$ cat config.mk
export PLATFORM = asap7
export DESIGN_NAME = qpd_sweep_sequencer
export DESIGN_NICKNAME = d
export VERILOG_FILES = /design/src/rtl/qpd_sweep_sequencer.sv
export SDC_FILE = /design/constraint.sdc
export NUM_CORES = 1
export LEC_CHECK = 0
export ABC_AREA = 0
export BUFFER_PORTS_ARGS = -buffer_cell BUFx2_ASAP7_75t_R
export CAP_MARGIN = 5
export CORE_ASPECT_RATIO = 0.5
export CORE_MARGIN = 1.2
export CORE_UTILIZATION = 40
export CORNER = TC
export CTS_CLUSTER_SIZE = 10
export DETAILED_ROUTE_END_ITERATION = 6
export PLACE_DENSITY = 0.67
export SLEW_MARGIN = 25
export SYNTH_ARGS = -nofsm -noshare
export SYNTH_HDL_FRONTEND = slang
export SYNTH_SLANG_ARGS = --single-unit
$ cat constraint.sdc
# times in ps, capacitances in fF
create_clock -name sclock -period 370 [get_ports sclock]
set_input_delay 18.5 -clock sclock [delete_from_list [all_inputs] [get_ports sclock]]
set_output_delay 18.5 -clock sclock [all_outputs]
set_load 5 [all_outputs]
$ cat src/rtl/qpd_sweep_sequencer.sv
// rtl/qpd_sweep_sequencer.sv - quarter-period-delay trigger sequencer over a delay/average sweep
// Optional acquisition-ack timeout is enabled by defining QPD_SEQ_TIMEOUT_EN.
module qpd_sweep_sequencer #(
  parameter int DELAY_W        = 8,
  parameter int POINT_W        = 8,
  parameter int AVG_W          = 8,
  parameter int TIMEOUT_CYCLES = 100000
) (
  input  logic               sclock,
  input  logic               rst_n,
  input  logic               start,
  input  logic               abort,
  input  logic               rt,
  input  logic [DELAY_W-1:0] delay_start,
  input  logic [DELAY_W-1:0] delay_step,
  input  logic [POINT_W-1:0] num_points,
  input  logic [AVG_W-1:0]   num_avg,
  input  logic               acq_done,
  output logic               trigger,
  output logic [DELAY_W-1:0] cur_delay,
  output logic [POINT_W-1:0] point_idx,
  output logic [AVG_W-1:0]   avg_idx,
  output logic               busy,
  output logic               done,
  output logic               err
);

  typedef enum logic [2:0] {
    S_IDLE, S_ARM, S_DELAY, S_FIRE, S_WAIT_ACK, S_NEXT, S_DONE
  } state_t;

  state_t             state, state_nx;
  logic               rt_d;
  logic               rt_edge, delay_hit, avg_more, pt_more, to_hit;
  logic [DELAY_W-1:0] step_r, dcnt;
  logic [POINT_W-1:0] npts_r;
  logic [AVG_W-1:0]   navg_r;

  assign rt_edge   = rt & ~rt_d;
  // Compare one ahead so FIRE lands exactly cur_delay cycles after the edge cycle's successor.
  assign delay_hit = (dcnt + DELAY_W'(1)) == cur_delay;
  assign avg_more  = (avg_idx + AVG_W'(1)) != navg_r;
  assign pt_more   = (point_idx + POINT_W'(1)) != npts_r;

  assign trigger = (state == S_FIRE) && !abort;
  assign done    = (state == S_DONE) && !abort;
  assign busy    = (state != S_IDLE);

  always_comb begin
    state_nx = state;
    case (state)
      S_IDLE:     if (start) state_nx = (num_points == '0 || num_avg == '0) ? S_DONE : S_ARM;
      S_ARM:      if (rt_edge) state_nx = (cur_delay == '0) ? S_FIRE : S_DELAY;
      S_DELAY:    if (delay_hit) state_nx = S_FIRE;
      S_FIRE:     state_nx = S_WAIT_ACK;
      S_WAIT_ACK: begin
        if (acq_done)    state_nx = S_NEXT;
        else if (to_hit) state_nx = S_IDLE;
      end
      S_NEXT:     state_nx = (avg_more || pt_more) ? S_ARM : S_DONE;
      S_DONE:     state_nx = S_IDLE;
      default:    state_nx = S_IDLE;
    endcase
    if (abort) state_nx = S_IDLE;
  end

  always_ff @(posedge sclock or negedge rst_n) begin
    if (!rst_n) begin
      state     <= S_IDLE;
      rt_d      <= 1'b0;
      step_r    <= '0;
      dcnt      <= '0;
      npts_r    <= '0;
      navg_r    <= '0;
      cur_delay <= '0;
      point_idx <= '0;
      avg_idx   <= '0;
    end else begin
      state <= state_nx;
      rt_d  <= rt;
      if (!abort) begin
        case (state)
          S_IDLE: if (start) begin
            step_r    <= delay_step;
            npts_r    <= num_points;
            navg_r    <= num_avg;
            cur_delay <= delay_start;
            point_idx <= '0;
            avg_idx   <= '0;
          end
          S_ARM:   if (rt_edge) dcnt <= '0;
          S_DELAY: dcnt <= dcnt + DELAY_W'(1);
          S_NEXT: begin
            if (avg_more) begin
              avg_idx <= avg_idx + AVG_W'(1);
            end else if (pt_more) begin
              avg_idx   <= '0;
              point_idx <= point_idx + POINT_W'(1);
              cur_delay <= cur_delay + step_r;
            end
          end
          default: ;
        endcase
      end
    end
  end

`ifdef QPD_SEQ_TIMEOUT_EN
  localparam int TO_W = $clog2(TIMEOUT_CYCLES + 1);

  logic [TO_W-1:0] to_cnt;
  logic            err_r;

  assign to_hit = (to_cnt == TO_W'(TIMEOUT_CYCLES - 1));
  assign err    = err_r;

  always_ff @(posedge sclock or negedge rst_n) begin
    if (!rst_n) begin
      to_cnt <= '0;
      err_r  <= 1'b0;
    end else if (!abort) begin
      if (state == S_IDLE && start) err_r <= 1'b0;
      if (state == S_FIRE) begin
        to_cnt <= '0;
      end else if (state == S_WAIT_ACK && !acq_done) begin
        if (to_hit) err_r  <= 1'b1;
        else        to_cnt <= to_cnt + TO_W'(1);
      end
    end
  end
`else
  assign to_hit = 1'b0;
  assign err    = 1'b0;
`endif

endmodule

==> results of run 1 <==
## flip-flops by register name, indices dropped and copies added, names as in the netlist
signal,count
state,3
dcnt,8
point_idx,8
navg_r,8
avg_idx,8
cur_delay,8
rt_d,1
step_r,8
npts_r,8
## critical path, delay by kind of cell (launching register included)
family | cells | cell delay [ps]
XOR/XNOR | 1 | 42
adder cells (fa/ha/maj) | 2 | 55
buffers and inverters | 1 | 13
flip-flops | 1 | 74
AO/OA/AOI/OAI | 7 | 161
AND/OR/NAND/NOR | 1 | 22
## report_power, final
part / total [W] / internal (W) / switching [W] / leakage [nW]
clock: 0.000150 / 0.0000765 / 0.0000732 / 2.11
sequential: 0.000331 / 0.000258 / 0.0000734 / 9.70
combinational: 0.000644 / 0.000334 / 0.000310 / 50.1
## layer usage
metal	up-vias	part of all wire, %	track usage (%)
M1	1935	-	-
M2	2777	41	17.81
M3	283	47	15.18
M4	53	8.3	2.053
M5	0	3.5	2.015
M6	0	0	0
M7	-	0	0
## final cells by class
cell class | count | area [sq um] | area share [%]
inverter | 48 | 2.100 | 2.651
tie | 61 | 2.668 | 3.369
clock buffer | 13 | 1.516 | 1.915
timing repair buffer | 168 | 13.25 | 16.73
clock inverter | 3 | 0.2333 | 0.2946
multi-input combinational | 316 | 34.82 | 43.96
sequential | 60 | 22.74 | 28.72
tap | 64 | 1.866 | 2.356
## final timing paths
| kind | end |
|---|---|
| max | cur_delay[7]$_DFFE_PN0P_ |
| max reg2reg | cur_delay[7]$_DFFE_PN0P_ |
| min | dcnt[7]$_DFFE_PN0P_ |
| min reg2reg | point_idx[7]$_DFFE_PN0P_ |
| min in group sclock | step_r[2]$_DFFE_PN0P_ |
| max in group asynchronous | cur_delay[3]$_DFFE_PN0P_ |
## cell families after synthesis
family	synth area share (%)
AND/OR/NAND/NOR	21.43
AO/OA/AOI/OAI	25.35
buffers and inverters	7.166
flip-flops	36.65
XOR/XNOR	8.271
adder cells (fa/ha/maj)	0.9868
other	0.1410
## cells in the final DEF, fill, tap and decap left out, types with 3 or more instances in the layout
cell type and instances:
OR5x1 4, AND5x1 4, AO32x1 7, OR3x1 12, OA211x2 13, FAx1 3
BUFx2 120, OAI21x1 13, OR2x2 15, AND4x1 12, BUFx8 3, DFFASRHQNx1 60
TIEHIx1 60, BUFx6f 5, OR4x1 10, INVx1 48, BUFx4 9, AO21x1 47
OAI22x1 6, NOR2x1 26, XOR2x2 4, BUFx3 44, AOI21x1 13, XNOR2x2 28
AND2x2 17, OA21x2 21, AND3x1 19, NAND2x1 20
## stage by stage
step	area, sq um	util, %	std cells	total power [W]	hold slack (ps)
final	79.20	52.23	733	0.001125	-2.710
after global routing	79.20	52.23	733	0.001170	0.6511
after CTS	78.85	52.00	729	0.001123	0.03769
after detailed placement	73.06	48.18	658	0.0009617	28.27
after global placement	73.06	48.18	658	0.0009550	27.71
after floorplan	64.66	-	514	0.0008449	-2.663
## what timing repair did
item / 4_1_cts / 5_1_grt
hold buffers: 53 / 2
setup buffers: 2 / 2
setup endpoints to repair: 2 / 8
hold endpoints to repair: 65 / 2
pin swaps: 1 / 2
gates cloned: 0 / 0
resized for setup: 0 / 2
==> impl_metrics.env, run 1 <==
export IMPL_status="complete, but fails checks"
export IMPL_violations="negative hold slack, negative setup slack"
export IMPL_syn_avg_cell_area_sq_um=0.1364
export IMPL_drive_above_1_share_pct=43.80
export IMPL_cap_violations=0
export IMPL_synth_most_common_cell="DFFASRHQNx1"
export IMPL_die_x_microns=20.01
export IMPL_skew_ps=4.454
export IMPL_grt_pass1_vias=4673
export IMPL_finalSetupViolCount=2
export IMPL_cts_sinks=60
export IMPL_routed_wl_microns=1381
export IMPL_async_flop_share_pct=100.0
export IMPL_synth_cell_types=39
export IMPL_post_synth_top_area_cell="DFFASRHQNx1"
export IMPL_synthToLayoutAreaGrowth_pct=27.63
export IMPL_whs_ps=-2.710
export IMPL_crit_path_end_kind="register"
export IMPL_wl_m3_microns=654
export IMPL_regToRegSetupSlack_ps=-17
export IMPL_wirelength_m2_microns=562
export IMPL_row_count=32
export IMPL_irDropWorstVdd_mv=3.893
export IMPL_crit_path_start="cur_delay[0]$_DFFE_PN0P_"
export IMPL_synthTopCellsByArea="DFFASRHQNx1, XNOR2x2, AO21x1"
export IMPL_core_area_sq_um=151.6
export IMPL_track_usage_pct=7.630
export IMPL_ys_seq_elements=60
export IMPL_postSynthCellCount=455
export IMPL_crit_fanout=4
export IMPL_slew_headroom_pct=46.32
export IMPL_pin_count=66
export IMPL_fin_nets=705
export IMPL_ys_seq_area_share_pct=36.65
export IMPL_ff2ff_path_depth=12
export IMPL_hpwl_microns=1040
export IMPL_path_class="register to register"
export IMPL_leakage_nw=61.86
export IMPL_viasPerCell=6.887
export IMPL_initialDrtViolationCount=127
export IMPL_die_h_microns=11.21
export IMPL_slew_viol_final=0
export IMPL_grt_pass1_wl_microns=2219
export IMPL_tightest_slew_ps=171.8
export IMPL_postRouteAntennaNets=0
export IMPL_clk_latency_ps=62
export IMPL_synth_top_area_share_pct=36.65
export IMPL_die_area_sq_um=224.3
export IMPL_gp_congestion=0.5605
export IMPL_grt_ovfl_total=0
export IMPL_grt_start_max_net_pins=36
export IMPL_max_freq_mhz=2584
export IMPL_worstPathCellList="OA21x2, OAI22x1, AO31x2, AO21x1, OAI21x1, INVx1, FAx1, FAx1, XNOR2x2, OR2x2, OA211x2, OAI22x1"
export IMPL_path_clk_slew_ps=21
export IMPL_start_util_pct=40.92
export IMPL_htreeDepth=3
export IMPL_cpPeakStageDelay_ps=74
export IMPL_clockBufferDepth=2
export IMPL_vias=5048
export IMPL_numCtsBuffers=9
export IMPL_hold_viol=8
export IMPL_synth_main_ff_cell="DFFASRHQNx1"
export IMPL_preCtsSetupSlack_ps=-27.27
export IMPL_critPathArrivalTime_ps=430
export IMPL_cts_tree="done"
export IMPL_critPathSlowestCell="DFFASRHQNx1"
export IMPL_setup_tns_ps=-26.29
export IMPL_rsz0062_at_grt="yes"
export IMPL_required_ps=413
export IMPL_fin_crit_ps=387.1
export IMPL_yosys_warnings=1
export IMPL_diodes=0
export IMPL_cts_root_buf="BUFx4"
export IMPL_worst_setup_path_start_kind="register"
export IMPL_netlist_area_sq_um=62.05
export IMPL_r2r_start="cur_delay[0]$_DFFE_PN0P_"
export IMPL_drc_errors=0
export IMPL_fillCellCount=795
export IMPL_setup_slack_ps=-17.06
export IMPL_io_buffer_count=64
export IMPL_finalCritPeriodShare_pct=104.6
export IMPL_hold_class="input pin to async pin"
export IMPL_p_per_area_mw_per_mm2=14210
export IMPL_firstDrtPassIters=3
export IMPL_detailroute_wirelength_m4_microns=114
export IMPL_ys_top_cells_by_count="DFFASRHQNx1, AO21x1, INVx1"
export IMPL_post_drt_wl_per_cell_microns=1.884
Power figures use the tool's default switching activity.
==> inputs of run 2 (changes only) <==
--- a/config.mk
+++ b/config.mk
@@ -14,8 +14,9 @@
 export CORNER = TC
 export CTS_CLUSTER_SIZE = 10
 export DETAILED_ROUTE_END_ITERATION = 6
-export PLACE_DENSITY = 0.67
+export PLACE_DENSITY = 0.65
 export SLEW_MARGIN = 25
 export SYNTH_ARGS = -nofsm -noshare
 export SYNTH_HDL_FRONTEND = slang
 export SYNTH_SLANG_ARGS = --single-unit
+export TNS_END_PERCENT = 50
==> constraint.sdc (replaced) <==
# times in ps, capacitances in fF
create_clock -name sclock -period 420 [get_ports sclock]
set_input_delay 21 -clock sclock [delete_from_list [all_inputs] [get_ports sclock]]
set_output_delay 21 -clock sclock [all_outputs]
set_load 5 [all_outputs]
==> run 2 against run 1 <==
Compared with the run above:
- the run now ends clean
- die area stayed put
- first-iteration DRC count decreased by 20%
- sequential share of layout area is 0.75 points higher
- clock skew decreased by 0.24 ps
- design area fell by 2.6%
- fmax fell by 4.7%
- count of clock-buffer cells in the layout unchanged
- power shrank 16%
- largest cell class unchanged
- largest power group unchanged
==> impl_metrics.env, run 2 (synthesized netlist as in run 1, its figures left out) <==
export IMPL_status="complete, no violations"
export IMPL_setup_slack_ps=13.81
export IMPL_r2r_end="cur_delay[7]$_DFFE_PN0P_"
export IMPL_power_share_clock_pct=13.5
export IMPL_place_area_sq_um=71.41
export IMPL_critPathSlowestCell="DFFASRHQNx1"
export IMPL_routed_wl_microns=1374
export IMPL_row_count=32
export IMPL_finalCritPeriodShare_pct=96.71
export IMPL_grt_pass1_wl_microns=2229
export IMPL_finish_instance_area_sq_um=77.17
export IMPL_track_usage_pct=7.682
export IMPL_grt_start_max_net_pins=28
export IMPL_preCtsSetupSlack_ps=18.34
export IMPL_drive_above_1_share_pct=41.33
export IMPL_die_h_microns=11.21
export IMPL_gp_congestion=0.5560
export IMPL_p_seq_share_pct=31.6
export IMPL_setup_tns_ps=0
export IMPL_initialDrtViolationCount=102
export IMPL_r2r_start="step_r[0]$_DFFE_PN0P_"
export IMPL_ctsHoldBuffers=56
export IMPL_cts_root_buf="BUFx4"
export IMPL_htreeDepth=3
export IMPL_slew_headroom_pct=69.31
export IMPL_gr_usage_m2_pct=18.28
export IMPL_final_cell_mix="BUFx2, DFFASRHQNx1, TIEHIx1"
export IMPL_cts_tree="done"
export IMPL_die_area_sq_um=224.3
export IMPL_path_clk_slew_ps=21
export IMPL_fillCellCount=827
export IMPL_crit_path_start="step_r[0]$_DFFE_PN0P_"
export IMPL_leakage_nw=58.01
export IMPL_crit_path_end_kind="register"
export IMPL_top_usage_layer="M2"
export IMPL_hpwl_microns=1039
export IMPL_cap_violations=0
export IMPL_power_switching_w=0.0003944
export IMPL_irDropWorstVdd_mv=3.287
export IMPL_final_common_cell="BUFx2"
export IMPL_critPathArrivalTime_ps=447
export IMPL_power_w=0.0009498
export IMPL_p_per_area_mw_per_mm2=12310
export IMPL_skew_ps=4.214
export IMPL_diodes=0
export IMPL_die_x_microns=20.01
export IMPL_cpPeakStageDelay_ps=78
export IMPL_cts_setup_buffers=0
export IMPL_numCtsBuffers=9
export IMPL_postRouteAntennaNets=0
export IMPL_path_class="register to register"
export IMPL_ff2ff_path_depth=12
export IMPL_pwr_share_comb_pct=54.9
export IMPL_groute_layer_m3_usage_pct=14.72
export IMPL_firstDrtPassIters=2
export IMPL_synthToLayoutAreaGrowth_pct=24.37
export IMPL_ff_latch_area_sq_um=22.74
export IMPL_m4_usage_pct=2.344
export IMPL_clk_latency_ps=63
export IMPL_hold_viol=0
export IMPL_slew_viol_final=0
export IMPL_swShare_pct=41.52
export IMPL_core_area_sq_um=151.6
export IMPL_worstPathCellList="OA21x2, OAI22x1, AO31x2, AO21x1, OAI21x1, INVx1, FAx1, FAx1, XNOR2x2, OR2x2, OA211x2, OAI22x1"
export IMPL_start_util_pct=40.92
export IMPL_pin_count=66
export IMPL_regToRegSetupSlack_ps=14
export IMPL_hold_class="input pin to register"
export IMPL_fin_crit_ps=406.2
export IMPL_drc_errors=0
export IMPL_clockBufferDepth=2
export IMPL_multiInputGateArea_sq_um=34.77
export IMPL_viasPerCell=6.962
export IMPL_vias=4943
export IMPL_grt_ovfl_total=0
export IMPL_post_drt_wl_per_cell_microns=1.935
export IMPL_worst_setup_path_start_kind="register"
export IMPL_required_ps=461
export IMPL_tightest_slew_ps=98.20
export IMPL_finalSetupViolCount=0
export IMPL_fin_nets=682
export IMPL_io_buffer_count=64
export IMPL_ctsResizeCount=0
export IMPL_cts_sinks=60
export IMPL_crit_end="cur_delay[7]$_DFFE_PN0P_"
export IMPL_max_freq_mhz=2462
export IMPL_crit_fanout=5
export IMPL_grt_pass1_vias=4556
export IMPL_rsz0062_at_grt="no"
export IMPL_utilization_pct=50.89
export IMPL_internal_power_w=0.0005554
## run 2: power groups by stage
stage               Sequential [W]  Clock, W  Combinational [W]
floorplan                 0.000289         0           0.000455
global placement          0.000304         0           0.000507
detailed placement        0.000304         0           0.000512
CTS                       0.000300  0.000129           0.000522
global route              0.000306  0.000135           0.000548
finish                    0.000300  0.000128           0.000521
## run 2: stage by stage
stage,hold WS [ps],instances
after floorplan,-0.1627,514
after global placement,30.30,636
after detailed placement,30.62,638
after CTS,2.090,710
after global routing,2.129,710
final,2.415,710
## run 2: critical path: cells and delay by family (launching register included)
| family | cells | cell delay, ps |
|---|---|---|
| compound gates | 7 | 173 |
| xor+xnor | 1 | 42 |
| fa+ha+maj | 2 | 54 |
| buf+inv | 1 | 14 |
| flops | 1 | 78 |
| simple gates | 1 | 22 |
## run 2: how the worst min path moves through the flow
stage / startpoint / end / slack [ps] / cells past startpoint
after global routing: delay_start[4] / cur_delay[4]$_DFFE_PN0P_ / 2 / 3
final: delay_start[4] / cur_delay[4]$_DFFE_PN0P_ / 2 / 3
after global placement: rt / rt_d$_DFF_PN0_ / 30 / 1
after detailed placement: rt / rt_d$_DFF_PN0_ / 31 / 1
after CTS: delay_start[4] / cur_delay[4]$_DFFE_PN0P_ / 2 / 3
after floorplan: rst_n / avg_idx[0]$_DFFE_PN0P_ / -0.2 / 0
## run 2: final cells by class
cell class / count / area share [%]
multi-input cells: 316 / 45.06
flip-flops and latches: 60 / 29.47
repair buffers: 145 / 14.70
tie cells: 61 / 3.457
inverters: 48 / 2.721
well taps: 64 / 2.418
clock buffers: 13 / 1.870
clock inverters: 3 / 0.3023
## run 2: routing by layer
metal	vias to the layer above	routed length (microns)
M1	1889	-
M2	2746	566
M3	252	639
M4	54	117
M5	2	50
M6	0	0
M7	-	0
==> inputs of run 3 (changes only) <==
--- a/config.mk
+++ b/config.mk
@@ -14,7 +14,9 @@
 export CORNER = TC
 export CTS_CLUSTER_SIZE = 10
 export DETAILED_ROUTE_END_ITERATION = 6
+export HOLD_SLACK_MARGIN = 5.0
 export PLACE_DENSITY = 0.65
+export REMOVE_ABC_BUFFERS = 1
 export SLEW_MARGIN = 25
 export SYNTH_ARGS = -nofsm -noshare
 export SYNTH_HDL_FRONTEND = slang
==> run 3 against run 2 <==
Compared with the run above:
- via count down 0.99%
- wire length decreased by 3.5%
- sequential power is 1% higher
- clock power hardly changed
- first-iteration DRC count grew 13%
- sequential share of layout area is 0.29 points higher
- fmax increased by 0.33%
==> impl_metrics.env, run 3 (synthesized netlist as in run 1, its figures left out) <==
export IMPL_setup_slack_ps=15.16
export IMPL_preCtsSetupSlack_ps=17.08
export IMPL_irDropWorstVdd_mv=2.886
export IMPL_synthToLayoutAreaGrowth_pct=23.17
export IMPL_fillCellCount=821
export IMPL_die_area_sq_um=224.3
export IMPL_ff_latch_area_sq_um=22.74
export IMPL_numCtsBuffers=9
export IMPL_pin_count=66
export IMPL_hold_viol=0
export IMPL_viasPerCell=6.952
export IMPL_r2r_start="cur_delay[0]$_DFFE_PN0P_"
export IMPL_core_area_sq_um=151.6
export IMPL_tightest_slew_ps=236.3
export IMPL_hpwl_microns=980.2
export IMPL_crit_path_end_kind="register"
export IMPL_regToRegSetupSlack_ps=15
export IMPL_critPathBufInv=1
export IMPL_grt_pass1_wl_microns=2148
export IMPL_rsz0062_at_grt="no"
export IMPL_whs_ps=2.126
export IMPL_crit_family="compound AO/OA/AOI/OAI gates"
export IMPL_grt_ovfl_total=0
export IMPL_path_class="register to register"
export IMPL_crit_fanout=6
export IMPL_cts_tree="done"
export IMPL_max_freq_mhz=2470
export IMPL_path_clk_slew_ps=21
export IMPL_setup_tns_ps=0
export IMPL_initialDrtViolationCount=115
export IMPL_drc_errors=0
export IMPL_cts_sinks=60
export IMPL_fin_nets=678
export IMPL_hold_class="input pin to async pin"
export IMPL_final_common_cell="BUFx2"
export IMPL_gp_congestion=0.5426
export IMPL_worstPathCellList="OA21x2, OAI22x1, AO31x2, AO21x1, OAI21x1, INVx1, FAx1, FAx1, XNOR2x2, OR2x2, OA211x2, OAI22x1"
export IMPL_die_x_microns=20.01
export IMPL_critPathSlowestCell="DFFASRHQNx1"
export IMPL_finalSetupViolCount=0
export IMPL_io_buffer_count=64
export IMPL_ff2ff_path_depth=12
export IMPL_drive_above_1_share_pct=40.78
export IMPL_clockBufferDepth=2
export IMPL_worst_setup_path_start_kind="register"
export IMPL_cap_violations=0
export IMPL_diodes=0
export IMPL_slew_viol_final=0
export IMPL_grt_pass1_vias=4543
export IMPL_power_w=0.0009441
export IMPL_critPathArrivalTime_ps=445
export IMPL_die_h_microns=11.21
export IMPL_skew_ps=4.703
export IMPL_track_usage_pct=7.425
export IMPL_vias=4894
export IMPL_finalCritPeriodShare_pct=96.39
export IMPL_cts_root_buf="BUFx4"
export IMPL_postRouteAntennaNets=0
export IMPL_cpPeakStageDelay_ps=81
export IMPL_cts_setup_buffers=0
export IMPL_leakage_nw=57.02
export IMPL_p_per_area_mw_per_mm2=12350
export IMPL_slew_headroom_pct=26.14
export IMPL_r2r_end="cur_delay[7]$_DFFE_PN0P_"
export IMPL_start_util_pct=40.92
export IMPL_final_cell_mix="BUFx2, DFFASRHQNx1, TIEHIx1"
export IMPL_firstDrtPassIters=4
export IMPL_routed_wl_microns=1326
export IMPL_multiInputGateArea_sq_um=34.77
export IMPL_grt_start_max_net_pins=61
export IMPL_row_count=32
export IMPL_status="complete, no violations"
export IMPL_post_drt_wl_per_cell_microns=1.884
export IMPL_required_ps=460
export IMPL_path_depth=12
export IMPL_htreeDepth=3
export IMPL_fin_crit_ps=404.8
export IMPL_clk_latency_ps=62
[run 3: area by class of cell]
| type | instances | area share, % |
|---|---|---|
| Multi-Input combinational cell | 316 | 45.50 |
| Sequential cell | 60 | 29.76 |
| Timing Repair Buffer | 141 | 13.95 |
| Tie cell | 61 | 3.491 |
| Inverter | 48 | 2.747 |
| Tap cell | 64 | 2.442 |
| Clock buffer | 13 | 2.022 |
| Clock inverter | 1 | 0.09538 |
[run 3: worst register-to-register path, stage by stage, from the launching register on]
cell,delay (ps)
DFFASRHQNx1,81
OA21x2,34
OAI22x1,19
AO31x2,31
AO21x1,24
OAI21x1,11
INVx1,14
FAx1,23
FAx1,30
XNOR2x2,42
OR2x2,22
OA211x2,37
OAI22x1,14
[run 3: worst max-delay path by stage]
| stage | start | endpoint | slack, ps |
|---|---|---|---|
| after floorplan | state[2]$_DFFE_PN0P_ | point_idx[2]$_DFFE_PN0P_ | -21 |
| after CTS | cur_delay[0]$_DFFE_PN0P_ | cur_delay[7]$_DFFE_PN0P_ | 16 |
| after global routing | cur_delay[0]$_DFFE_PN0P_ | cur_delay[7]$_DFFE_PN0P_ | 5 |
| final | cur_delay[0]$_DFFE_PN0P_ | cur_delay[7]$_DFFE_PN0P_ | 15 |
| after global placement | cur_delay[0]$_DFFE_PN0P_ | cur_delay[7]$_DFFE_PN0P_ | 22 |
| after detailed placement | cur_delay[0]$_DFFE_PN0P_ | cur_delay[7]$_DFFE_PN0P_ | 17 |
[run 3: routing by layer]
layer	share of wire, %	global-route usage, %	wire (microns)
M2	39	16.62	515
M3	49	15.16	648
M4	8.4	2.259	112
M5	3.7	2.015	49
M6	0	0	0
M7	0	0	0
[run 3: stage by stage]
stage          instance area, sq um  utilization [%]  instances
2_1_floorplan                 62.29                -        485
3_3_place_gp                  70.80            46.69        635
3_5_place_dp                  70.80            46.69        635
4_1_cts                       76.43            50.40        704
5_1_grt                       76.43            50.40        704
6_report                      76.43            50.40        704
[run 3: what timing repair did]
item,in CTS,in global routing
resized for setup,0,0
hold buffers,55,0
endpoints found under the hold margin,36,0
[run 3: power by group]
group | internal [W] | leakage [nW] | switching [W]
Clock | 0.0000674 | 2.00 | 0.0000601
Sequential | 0.000227 | 9.70 | 0.0000767
Combinational | 0.000262 | 45.3 | 0.000251
